File: src/rtl/uart_pkg.sv
// -----------------------------------------------------------------------------
// uart_pkg
//   Shared UART definitions used by the receiver and reusable by the
//   transmitter: frame width, FSM state encoding, and helpers that derive
//   the bit-period divider and counter width from clock/baud parameters.
// -----------------------------------------------------------------------------
package uart_pkg;

    // Data bits per 8N1 frame.
    localparam int UART_DATA_BITS = 8;

    // Receiver FSM states.
    typedef enum logic [2:0] {
        ST_IDLE  = 3'd0,
        ST_START = 3'd1,
        ST_DATA  = 3'd2,
        ST_STOP  = 3'd3,
        ST_BRK   = 3'd4
    } uart_state_t;

    // Clock cycles per bit period.
    function automatic int uart_div(input int clk_hz, input int baud);
        return clk_hz / baud;
    endfunction

    // Width of a down-counter that must hold values up to div-1.
    function automatic int uart_cnt_w(input int div);
        return (div <= 2) ? 1 : $clog2(div);
    endfunction

endpackage

File: src/rtl/uart_rx_fifo.sv
// -----------------------------------------------------------------------------
// uart_rx_fifo
//   Receive FIFO, first-word fall-through. The head entry is presented
//   combinationally on o_head. A push while full is accepted only when a
//   pop happens in the same cycle (the slot frees up on the same edge);
//   otherwise the byte is dropped and the caller flags the overflow.
//   Pops while empty are ignored.
//
//   Ports:
//     clk      in   system clock, rising edge
//     resetn   in   synchronous active-low reset (pointers/count only)
//     i_push   in   write request
//     i_data   in   WIDTH-bit write data
//     i_pop    in   read request (ignored when empty)
//     o_head   out  head entry (stable but meaningless when empty)
//     o_full   out  FIFO holds FIFO_DEPTH entries
//     o_empty  out  FIFO holds no entries
// -----------------------------------------------------------------------------
module uart_rx_fifo #(
    parameter int FIFO_DEPTH = 4,
    parameter int WIDTH      = 8
) (
    input  logic             clk,
    input  logic             resetn,
    input  logic             i_push,
    input  logic [WIDTH-1:0] i_data,
    input  logic             i_pop,
    output logic [WIDTH-1:0] o_head,
    output logic             o_full,
    output logic             o_empty
);

    localparam int PTR_W = $clog2(FIFO_DEPTH);

    logic [WIDTH-1:0] r_mem [FIFO_DEPTH];
    logic [PTR_W-1:0] r_wptr;
    logic [PTR_W-1:0] r_rptr;
    logic [PTR_W:0]   r_count;

    logic w_pop;
    logic w_push;

    assign o_empty = (r_count == '0);
    assign o_full  = (r_count == (PTR_W+1)'(FIFO_DEPTH));
    assign w_pop   = i_pop && !o_empty;
    // Full + simultaneous pop: the freed slot is the one being written.
    assign w_push  = i_push && (!o_full || w_pop);
    assign o_head  = r_mem[r_rptr];

    // Depth is a power of two, so natural pointer overflow is the wrap.
    always_ff @(posedge clk) begin
        if (!resetn) begin
            r_wptr  <= '0;
            r_rptr  <= '0;
            r_count <= '0;
        end else begin
            if (w_push) r_wptr <= r_wptr + 1'b1;
            if (w_pop)  r_rptr <= r_rptr + 1'b1;
            case ({w_push, w_pop})
                2'b10:   r_count <= r_count + 1'b1;
                2'b01:   r_count <= r_count - 1'b1;
                default: r_count <= r_count;
            endcase
        end
    end

    // Storage carries no reset; contents are only observable when non-empty.
    always_ff @(posedge clk) begin
        if (w_push) r_mem[r_wptr] <= i_data;
    end

endmodule

File: src/rtl/uart_rx_io.sv
// -----------------------------------------------------------------------------
// uart_rx_io
//   8N1 UART receiver with a CPU-facing receive FIFO and sticky error flags.
//   The line is resynchronized by two flops, the start bit is confirmed at
//   its midpoint, and each data/stop bit is sampled one bit period later.
//   A low stop bit is a framing error: the byte is discarded and the FSM
//   parks in BRK until the line returns high, so a held-low line (break)
//   never launches a new frame.
//
//   Ports:
//     clk      in   system clock, rising edge
//     resetn   in   synchronous active-low reset
//     uart_rx  in   asynchronous serial line, idle high, LSB first
//     io_rd    in   pop FIFO head (ignored when o_valid=0)
//     clr_err  in   clear o_ferr/o_ovf (a same-cycle new error wins)
//     o_data   out  FIFO head byte, first-word fall-through
//     o_valid  out  FIFO non-empty
//     o_ferr   out  sticky framing-error flag
//     o_ovf    out  sticky overflow flag (byte dropped, FIFO full)
//     o_busy   out  receiver FSM not idle
// -----------------------------------------------------------------------------
module uart_rx_io
    import uart_pkg::*;
#(
    parameter int CLK_FREQ_HZ = 10000000,
    parameter int BAUD_RATE   = 1000000,
    parameter int FIFO_DEPTH  = 4
) (
    input  logic       clk,
    input  logic       resetn,
    input  logic       uart_rx,
    input  logic       io_rd,
    input  logic       clr_err,
    output logic [7:0] o_data,
    output logic       o_valid,
    output logic       o_ferr,
    output logic       o_ovf,
    output logic       o_busy
);

    localparam int DIV   = uart_div(CLK_FREQ_HZ, BAUD_RATE);
    localparam int CNT_W = uart_cnt_w(DIV);
    // Half a bit lands the start-bit check mid-bit; full bits step from there.
    localparam logic [CNT_W-1:0] CNT_HALF = CNT_W'(DIV/2 - 1);
    localparam logic [CNT_W-1:0] CNT_FULL = CNT_W'(DIV - 1);

    // ---------------- line synchronizer ----------------
    logic [1:0] r_sync;
    logic       w_rx_s;

    always_ff @(posedge clk) begin
        if (!resetn) r_sync <= 2'b11;
        else         r_sync <= {r_sync[0], uart_rx};
    end

    assign w_rx_s = r_sync[1];

    // ---------------- receiver FSM ----------------
    uart_state_t               r_state;
    uart_state_t               w_state_nxt;
    logic [CNT_W-1:0]          r_cnt;
    logic [CNT_W-1:0]          w_cnt_nxt;
    logic [2:0]                r_idx;
    logic [2:0]                w_idx_nxt;
    logic [UART_DATA_BITS-1:0] r_shift;
    logic [UART_DATA_BITS-1:0] w_shift_nxt;
    logic                      w_push;
    logic                      w_ferr_set;

    always_ff @(posedge clk) begin
        if (!resetn) begin
            r_state <= ST_IDLE;
            r_cnt   <= '0;
            r_idx   <= '0;
            r_shift <= '0;
        end else begin
            r_state <= w_state_nxt;
            r_cnt   <= w_cnt_nxt;
            r_idx   <= w_idx_nxt;
            r_shift <= w_shift_nxt;
        end
    end

    always_comb begin
        w_state_nxt = r_state;
        w_cnt_nxt   = r_cnt;
        w_idx_nxt   = r_idx;
        w_shift_nxt = r_shift;
        w_push      = 1'b0;
        w_ferr_set  = 1'b0;

        case (r_state)
            ST_IDLE: begin
                if (!w_rx_s) begin
                    w_cnt_nxt   = CNT_HALF;
                    w_state_nxt = ST_START;
                end
            end

            ST_START: begin
                if (r_cnt != '0) begin
                    w_cnt_nxt = r_cnt - 1'b1;
                end else if (!w_rx_s) begin
                    w_cnt_nxt   = CNT_FULL;
                    w_idx_nxt   = '0;
                    w_state_nxt = ST_DATA;
                end else begin
                    // Line went back high before mid-bit: treat as a glitch.
                    w_state_nxt = ST_IDLE;
                end
            end

            ST_DATA: begin
                if (r_cnt != '0) begin
                    w_cnt_nxt = r_cnt - 1'b1;
                end else begin
                    // Right shift with new bit at MSB assembles LSB-first data.
                    w_shift_nxt = {w_rx_s, r_shift[UART_DATA_BITS-1:1]};
                    w_cnt_nxt   = CNT_FULL;
                    w_idx_nxt   = r_idx + 1'b1;
                    if (r_idx == 3'd7) w_state_nxt = ST_STOP;
                end
            end

            ST_STOP: begin
                if (r_cnt != '0) begin
                    w_cnt_nxt = r_cnt - 1'b1;
                end else if (w_rx_s) begin
                    w_push      = 1'b1;
                    w_state_nxt = ST_IDLE;
                end else begin
                    w_ferr_set  = 1'b1;
                    w_state_nxt = ST_BRK;
                end
            end

            ST_BRK: begin
                if (w_rx_s) w_state_nxt = ST_IDLE;
            end

            default: w_state_nxt = ST_IDLE;
        endcase
    end

    assign o_busy = (r_state != ST_IDLE);

    // ---------------- receive FIFO ----------------
    logic w_full;
    logic w_empty;
    logic w_pop;
    logic w_ovf_set;

    assign w_pop     = io_rd && !w_empty;
    // Only a push that finds the FIFO full with no pop alongside loses data.
    assign w_ovf_set = w_push && w_full && !w_pop;

    uart_rx_fifo #(
        .FIFO_DEPTH (FIFO_DEPTH),
        .WIDTH      (UART_DATA_BITS)
    ) u_fifo (
        .clk     (clk),
        .resetn  (resetn),
        .i_push  (w_push),
        .i_data  (r_shift),
        .i_pop   (w_pop),
        .o_head  (o_data),
        .o_full  (w_full),
        .o_empty (w_empty)
    );

    assign o_valid = !w_empty;

    // ---------------- sticky error flags ----------------
    logic r_ferr;
    logic r_ovf;

    // Set takes priority over clear so an error in the clear cycle survives.
    always_ff @(posedge clk) begin
        if (!resetn) begin
            r_ferr <= 1'b0;
            r_ovf  <= 1'b0;
        end else begin
            if (w_ferr_set)   r_ferr <= 1'b1;
            else if (clr_err) r_ferr <= 1'b0;

            if (w_ovf_set)    r_ovf <= 1'b1;
            else if (clr_err) r_ovf <= 1'b0;
        end
    end

    assign o_ferr = r_ferr;
    assign o_ovf  = r_ovf;

endmodule

File: config.mk
export PLATFORM = ihp-sg13g2
export DESIGN_NAME = uart_rx_io
export DESIGN_NICKNAME = d
export VERILOG_FILES = /design/src/rtl/uart_pkg.sv /design/src/rtl/uart_rx_fifo.sv /design/src/rtl/uart_rx_io.sv
export SDC_FILE = /design/constraint.sdc
export NUM_CORES = 1
export LEC_CHECK = 0
export BUFFER_PORTS_ARGS = -buffer_cell sg13g2_buf_1
export CORE_UTILIZATION = 55
export CTS_BUF_LIST = sg13g2_buf_8
export DETAILED_ROUTE_END_ITERATION = 6
export GPL_TIMING_DRIVEN = 0
export PLACE_DENSITY = 0.79
export SLEW_MARGIN = 25
export SYNTH_ARGS = -nofsm -noshare
export SYNTH_HDL_FRONTEND = slang
export SYNTH_SLANG_ARGS = --single-unit
File: constraint.sdc
create_clock -name clk -period 1.3 [get_ports clk]
set_input_delay 0.325 -clock clk [delete_from_list [all_inputs] [get_ports clk]]
set_output_delay 0.325 -clock clk [all_outputs]
set_load 0.02 [all_outputs]
# Yosys cells after proc, flatten, opt, wreduce, memory -nomap -nowiden
# Memory sizes are Yosys's and may differ from the RTL's. A register that Yosys moved wholly into a read port is not among the register bits.
# Cells that the tools add are included.
# classes
bitwise_logic	1
magnitude_cmp	0
add_sub_neg	6
n_reduce_logical	22
n_shift	0
div_mod_pow	0
multipliers	0
muxes	33
n_eq_ne	17
# ops
op	n
$mux 3	10
$mux 4	5
$ne 2x2->1 const B	8
$pmux 4 s4	1
$pmux 3 s5	1
$pmux 3 s2	2
$mux 1	11
$eq 3x3->1 const B	3
$reduce_and 4->1	2
$reduce_bool 2->1	4
$reduce_bool 4->1	2
$add 3x1->3 const B	2
$eq 3x2->1 const B	2
$logic_not 3->1	2
$mux 2	3
$reduce_and 6->1	1
$logic_and 1x1->1	5
$add 2x1->2 const B	2
$sub 4x1->4 const B	1
$eq 3x1->1 const B	1
$logic_not 1->1	3
$ne 3x3->1 const B	1
$reduce_bool 3->1	1
$sub 3x1->3 const B	1
other kinds (5)	5
# totals
elab_cells	90
n_memories	1
register_bits	29
romBits	0
output_inout_bits	12
ram_bits	32
input_bits	5
latch_bits	0
# mem_list
name	depth	word_bits	rd	rd_ports_with_merged_regs	write_ports	line_no	text
u_fifo.r_mem	4	8	1	1	1	uart_rx_fifo.sv:35	logic [WIDTH-1:0] r_mem [FIFO_DEPTH];

# Longest topological paths before layout
# logic_depth
word_depth	8
ltp_mapped	7
depth_no_buf	4

# Cells and area by module
# Synthesis repeated with hierarchy kept, for this count alone.
# unflattened
cells_unflattened	255
area_unflattened_um2	5537.5
# modules_own_cells
mod	area_each_um2	cells_each	seq_area_each_um2	instances
uart_rx_fifo	3436.4	133	2008.5	1
uart_rx_io	2101.0	122	1077.8	1

# Least setup slack after synthesis
# No wires, ideal clock.
# synth_path
path_kind	register to register
start	register r_cnt[0]
end	memory u_fifo.r_mem[0][0]
slack_ns	-0.090
t_arrival_ns	1.268
period_less_slack_ns	1.390
n_path_buf	2
path_stages_with_launch	7
setup_time_ns	0.122
required_ns	1.178
path_cell_list	dfrbpq_1 -> buf_8 -> nor4_2 -> nand4_1 -> buf_4 -> nor4_2 -> mux2_1
# synth_via
elab_chain_len	6
# synth_rtl
element	line_no	text
start, declared	uart_rx_io.sv:61	logic [CNT_W-1:0] r_cnt;
start signal, assigned	uart_rx_io.sv:78	r_cnt <= w_cnt_nxt;
$reduce_bool 4->1	uart_rx_io.sv:126	if (r_cnt != '0) begin
$mux 1	uart_rx_io.sv:126	
$mux 1	uart_rx_io.sv:92	case (r_state)
$logic_and 1x1->1	uart_rx_fifo.sv:47	assign w_push = i_push && (!o_full || w_pop);
$mux 1	uart_rx_fifo.sv:69	if (w_push) r_mem[r_wptr] <= i_data;
$mux 1 (implied by the code)	uart_rx_fifo.sv:69	
end, declared	uart_rx_fifo.sv:35	
# Every way passes these cells.

# Worst setup path in the final report
# layout_path
start	register r_cnt[0]
end	memory u_fifo.r_mem[3][7]
# The elaborated chain is that of the path after synthesis.

==> flow_summary_export.csv <==
group,metric,value,unit
detailed_routing,drt-vias-per-instance,5.87,
cts,postCtsHoldBufs,0,
synthesis,syn-cell-area,5670,um^2
detailed_routing,drtIter0Drc,193,
cts,cts_sinks,63,
outcome,status,"finished with violations",
placement,place_congestion,0.477,
critical_path,path_cells,"buf_8, or4_2, nor3_2, buf_8, nand4_1, buf_4, mux2_1",
critical_path,reg2regPathDepth,7,
finish,layout.nets,409,
cts,cts.clk_slew.worst_paths,0.03,ns
finish,multi_input_area,2340,um^2
synthesis,yosys.area.top_type_share,0.544,
critical_path,start_kind,"flop",
timing,rsz0062_at_grt,"yes",
timing,drv_slew,0,
power,power.switching,0.619,mW
global_route,antenna_found_initial,0,
power,power_density,608,nW/um^2
floorplanning,fp.dieW,137,um
synthesis,synthCells,282,
detailed_routing,vias,2366,
power,leakage,230,nW
timing,fin_crit_sh,1.01,
detailed_routing,drc,0,
critical_path,slowest_delay,0.24,ns
timing,fin_worst_skew,0.00502,ns
global_route,gr-usage-all-layers,0.0733,
cts,insertion_delay,0.22,ns
critical_path,required,1.40,ns
critical_path,endpoint_kind,"flop",
synthesis,yosysWarnings,1,
synthesis,yosys.area.top_type,"dfrbpq_1",
min_path,hold_path_end,"r_sync[0]$_SDFF_PN1_",
finish,final_area,7010,um^2
finish,fillCellCount,437,
synthesis,ys.flop_type,"dfrbpq_1",
cts,cts_tree,"built",
min_path,holdCritStartpoint,"uart_rx",
detailed_routing,detail-route-antenna-nets,0,
power,power.share.clock,0.344,
timing,fin_crit,1.31,ns
global_route,grt_pass1_vias,2359,
critical_path,critPathArrivalTime,1.42,ns
finish,drive_above_1_share,0.134,
placement,dpl-instance-area,6320,um^2
finish,syn2layout_area_growth,23.5,%
cts,cts_buffers,17,
global_route,grt_max_degree,17,
timing,hold_viol_final,0,
power,seq_power_share,0.621,
cts,cts_root_buffer,"buf_8",
timing,relSlewSlack,0.900,
critical_path,cp_max_fo,8,
finish,seqCellArea,3100,um^2
floorplanning,core_area,9950,um^2
timing,worstMarginPinSlew,0.250,ns
run,maxCapViolations,0,
synthesis,ys_seq_area_frac,0.544,
finish,utilization,0.704,
critical_path,reg2reg_from,"r_cnt[0]$_SDFFE_PN0P_",
power,intPower,3.64,mW
detailed_routing,drt_pass1_iterations,6,
synthesis,yosysMostFrequentCell,"dfrbpq_1",
floorplanning,num_tap_cells,0,
timing,finalSetupViolations,7,
detailed_routing,drt_wl_total,9280,um
min_path,whs_path_depth,2,
timing,setup_tns,-0.0415,ns
timing,worst_slack,-0.0138,ns
timing,fanout_violations,1,
synthesis,synth_area_leaders,"dfrbpq_1 (54%), mux2_1 (11%), mux4_1 (5.4%)",
timing,max_freq,761,MHz
min_path,hp-class,"in2reg",
placement,place_hpwl,6490,um
critical_path,cp_slowest_cell,"or4_2",
cts,cts_buffer_depth,2,
placement,dp_slack,-0.558,ns
critical_path,worstSetupPathType,"reg2reg",
power,pwr-share-comb,0.034,
global_route,grt_pass1_wl,14700,um
critical_path,r2r_end,"u_fifo.r_mem[3][7]$_DFFE_PP_",
synthesis,postSynthAreaPerCell,20.1,um^2
global_route,grt-ovfl-total,0,
critical_path,reg2reg_slack,-0.01,ns
synthesis,synth_cell_type_count,35,
outcome,violations,"fanout limit, setup timing",
placement,placement.io_buffers,14,
finish,antenna_cells,0,
power,p_total,4.26,mW
cts,htree_levels,4,
floorplanning,initial_core_util,0.570,
critical_path,crit_top_cell,"buf_8",
synthesis,synthTopCellsByCount,"dfrbpq_1 (63), mux2_1 (33), a21oi_1 (22), nor2_1 (20)",
floorplanning,die-area,18600,um^2
power,swShare,0.145,
floorplanning,fp.dieH,137,um
synthesis,ys_ff_latch,63,
floorplanning,row_count,26,
floorplanning,io_pins,17,
detailed_routing,avgRoutedWirePerCell,23.0,um
power,irDropWorstVdd,0.00493,V
-- registers in the layout, summed over array words and instances, names as in the netlist, named ones only --
name / cells
o_ovf: 1
u_fifo.r_rptr: 2
r_idx: 3
r_shift: 8
o_ferr: 1
u_fifo.r_count: 3
u_fifo.r_mem: 32
r_cnt: 4
r_state: 3
u_fifo.r_wptr: 2
r_sync: 2
-- metal layers --
layer	vias to the layer above	wire (um)	GRT usage
Metal5	-	0	0
Metal4	0	301	0
Metal3	61	4010	0.115
Metal1	1245	-	-
Metal2	1060	4970	0.187
-- final cells by class --
class                   instances  share of cell area
repair buffers                 45              0.0697
clock inverters                 1            0.000777
clock buffers                  17              0.0572
inverters                      10             0.00777
multi-input cells             189               0.335
tie cells                      63              0.0653
plain buffers                  15              0.0228
flip-flops and latches         63               0.442
-- power by group through the flow --
stage	Sequential, mW	Combinational [mW]	Clock, mW
finish	2.65	0.146	1.47
global route	2.64	0.163	1.59
CTS	2.64	0.134	1.50
detailed placement	2.67	0.126	0
global placement	2.67	0.118	0
floorplan	2.66	0.0969	0
-- cells by family after synthesis --
kind of cell	after synthesis	share of synthesized area
buf+inv	29	0.0419
mux	42	0.163
flops	63	0.544
xor+xnor	2	0.00512
simple gates	106	0.178
compound gates	39	0.0665
other cells	1	0.00128
-- worst max path at each step --
stage	from	end	slack (ns)	depth (start not counted)
after global placement	r_cnt[1]$_SDFFE_PN0P_	u_fifo.r_mem[0][5]$_DFFE_PP_	-0.40	5
final	r_cnt[0]$_SDFFE_PN0P_	u_fifo.r_mem[3][7]$_DFFE_PP_	-0.01	7
after global routing	r_cnt[0]$_SDFFE_PN0P_	u_fifo.r_mem[3][5]$_DFFE_PP_	-0.08	7
after detailed placement	r_cnt[0]$_SDFFE_PN0P_	u_fifo.r_mem[0][3]$_DFFE_PP_	-0.56	7
after floorplan	r_cnt[0]$_SDFFE_PN0P_	u_fifo.r_mem[0][0]$_DFFE_PP_	-0.09	6
after CTS	r_cnt[0]$_SDFFE_PN0P_	u_fifo.r_mem[1][2]$_DFFE_PP_	-0.01	7
-- metrics by stage --
step                      hold slack (ns)  cells
final                               0.259    403
after global routing                0.262    403
after CTS                           0.256    398
after detailed placement            0.260    371
after global placement              0.254    358
after floorplan                     0.253    344
-- critical path, delay by kind of cell, from the launching register on --
| kind | cells | cell delay [ns] |
|---|---|---|
| muxes | 1 | 0.15 |
| DFF | 1 | 0.19 |
| buffers and inverters | 3 | 0.35 |
| and+or+nand+nor | 3 | 0.51 |
-- what timing repair did --
action | CTS | global route
setup buffers | 12 | 7
setup endpoints to repair | 57 | 57
pin swaps | 6 | 7
gates resized for setup | 19 | 11
-- layout by cell type (no fill, tap or decap), drive strengths merged, types with 3 or more instances in the layout --
cell type,count
a21oi,22
a22oi,5
buf,77
dfrbpq,63
inv,11
mux2,34
mux4,8
nand2,16
nand2b,16
nand3,10
nand3b,3
nand4,6
nor2,20
nor2b,7
nor3,9
nor4,7
o21ai,9
or2,3
or4,4
tiehi,63
Power figures use the tool's default switching activity.
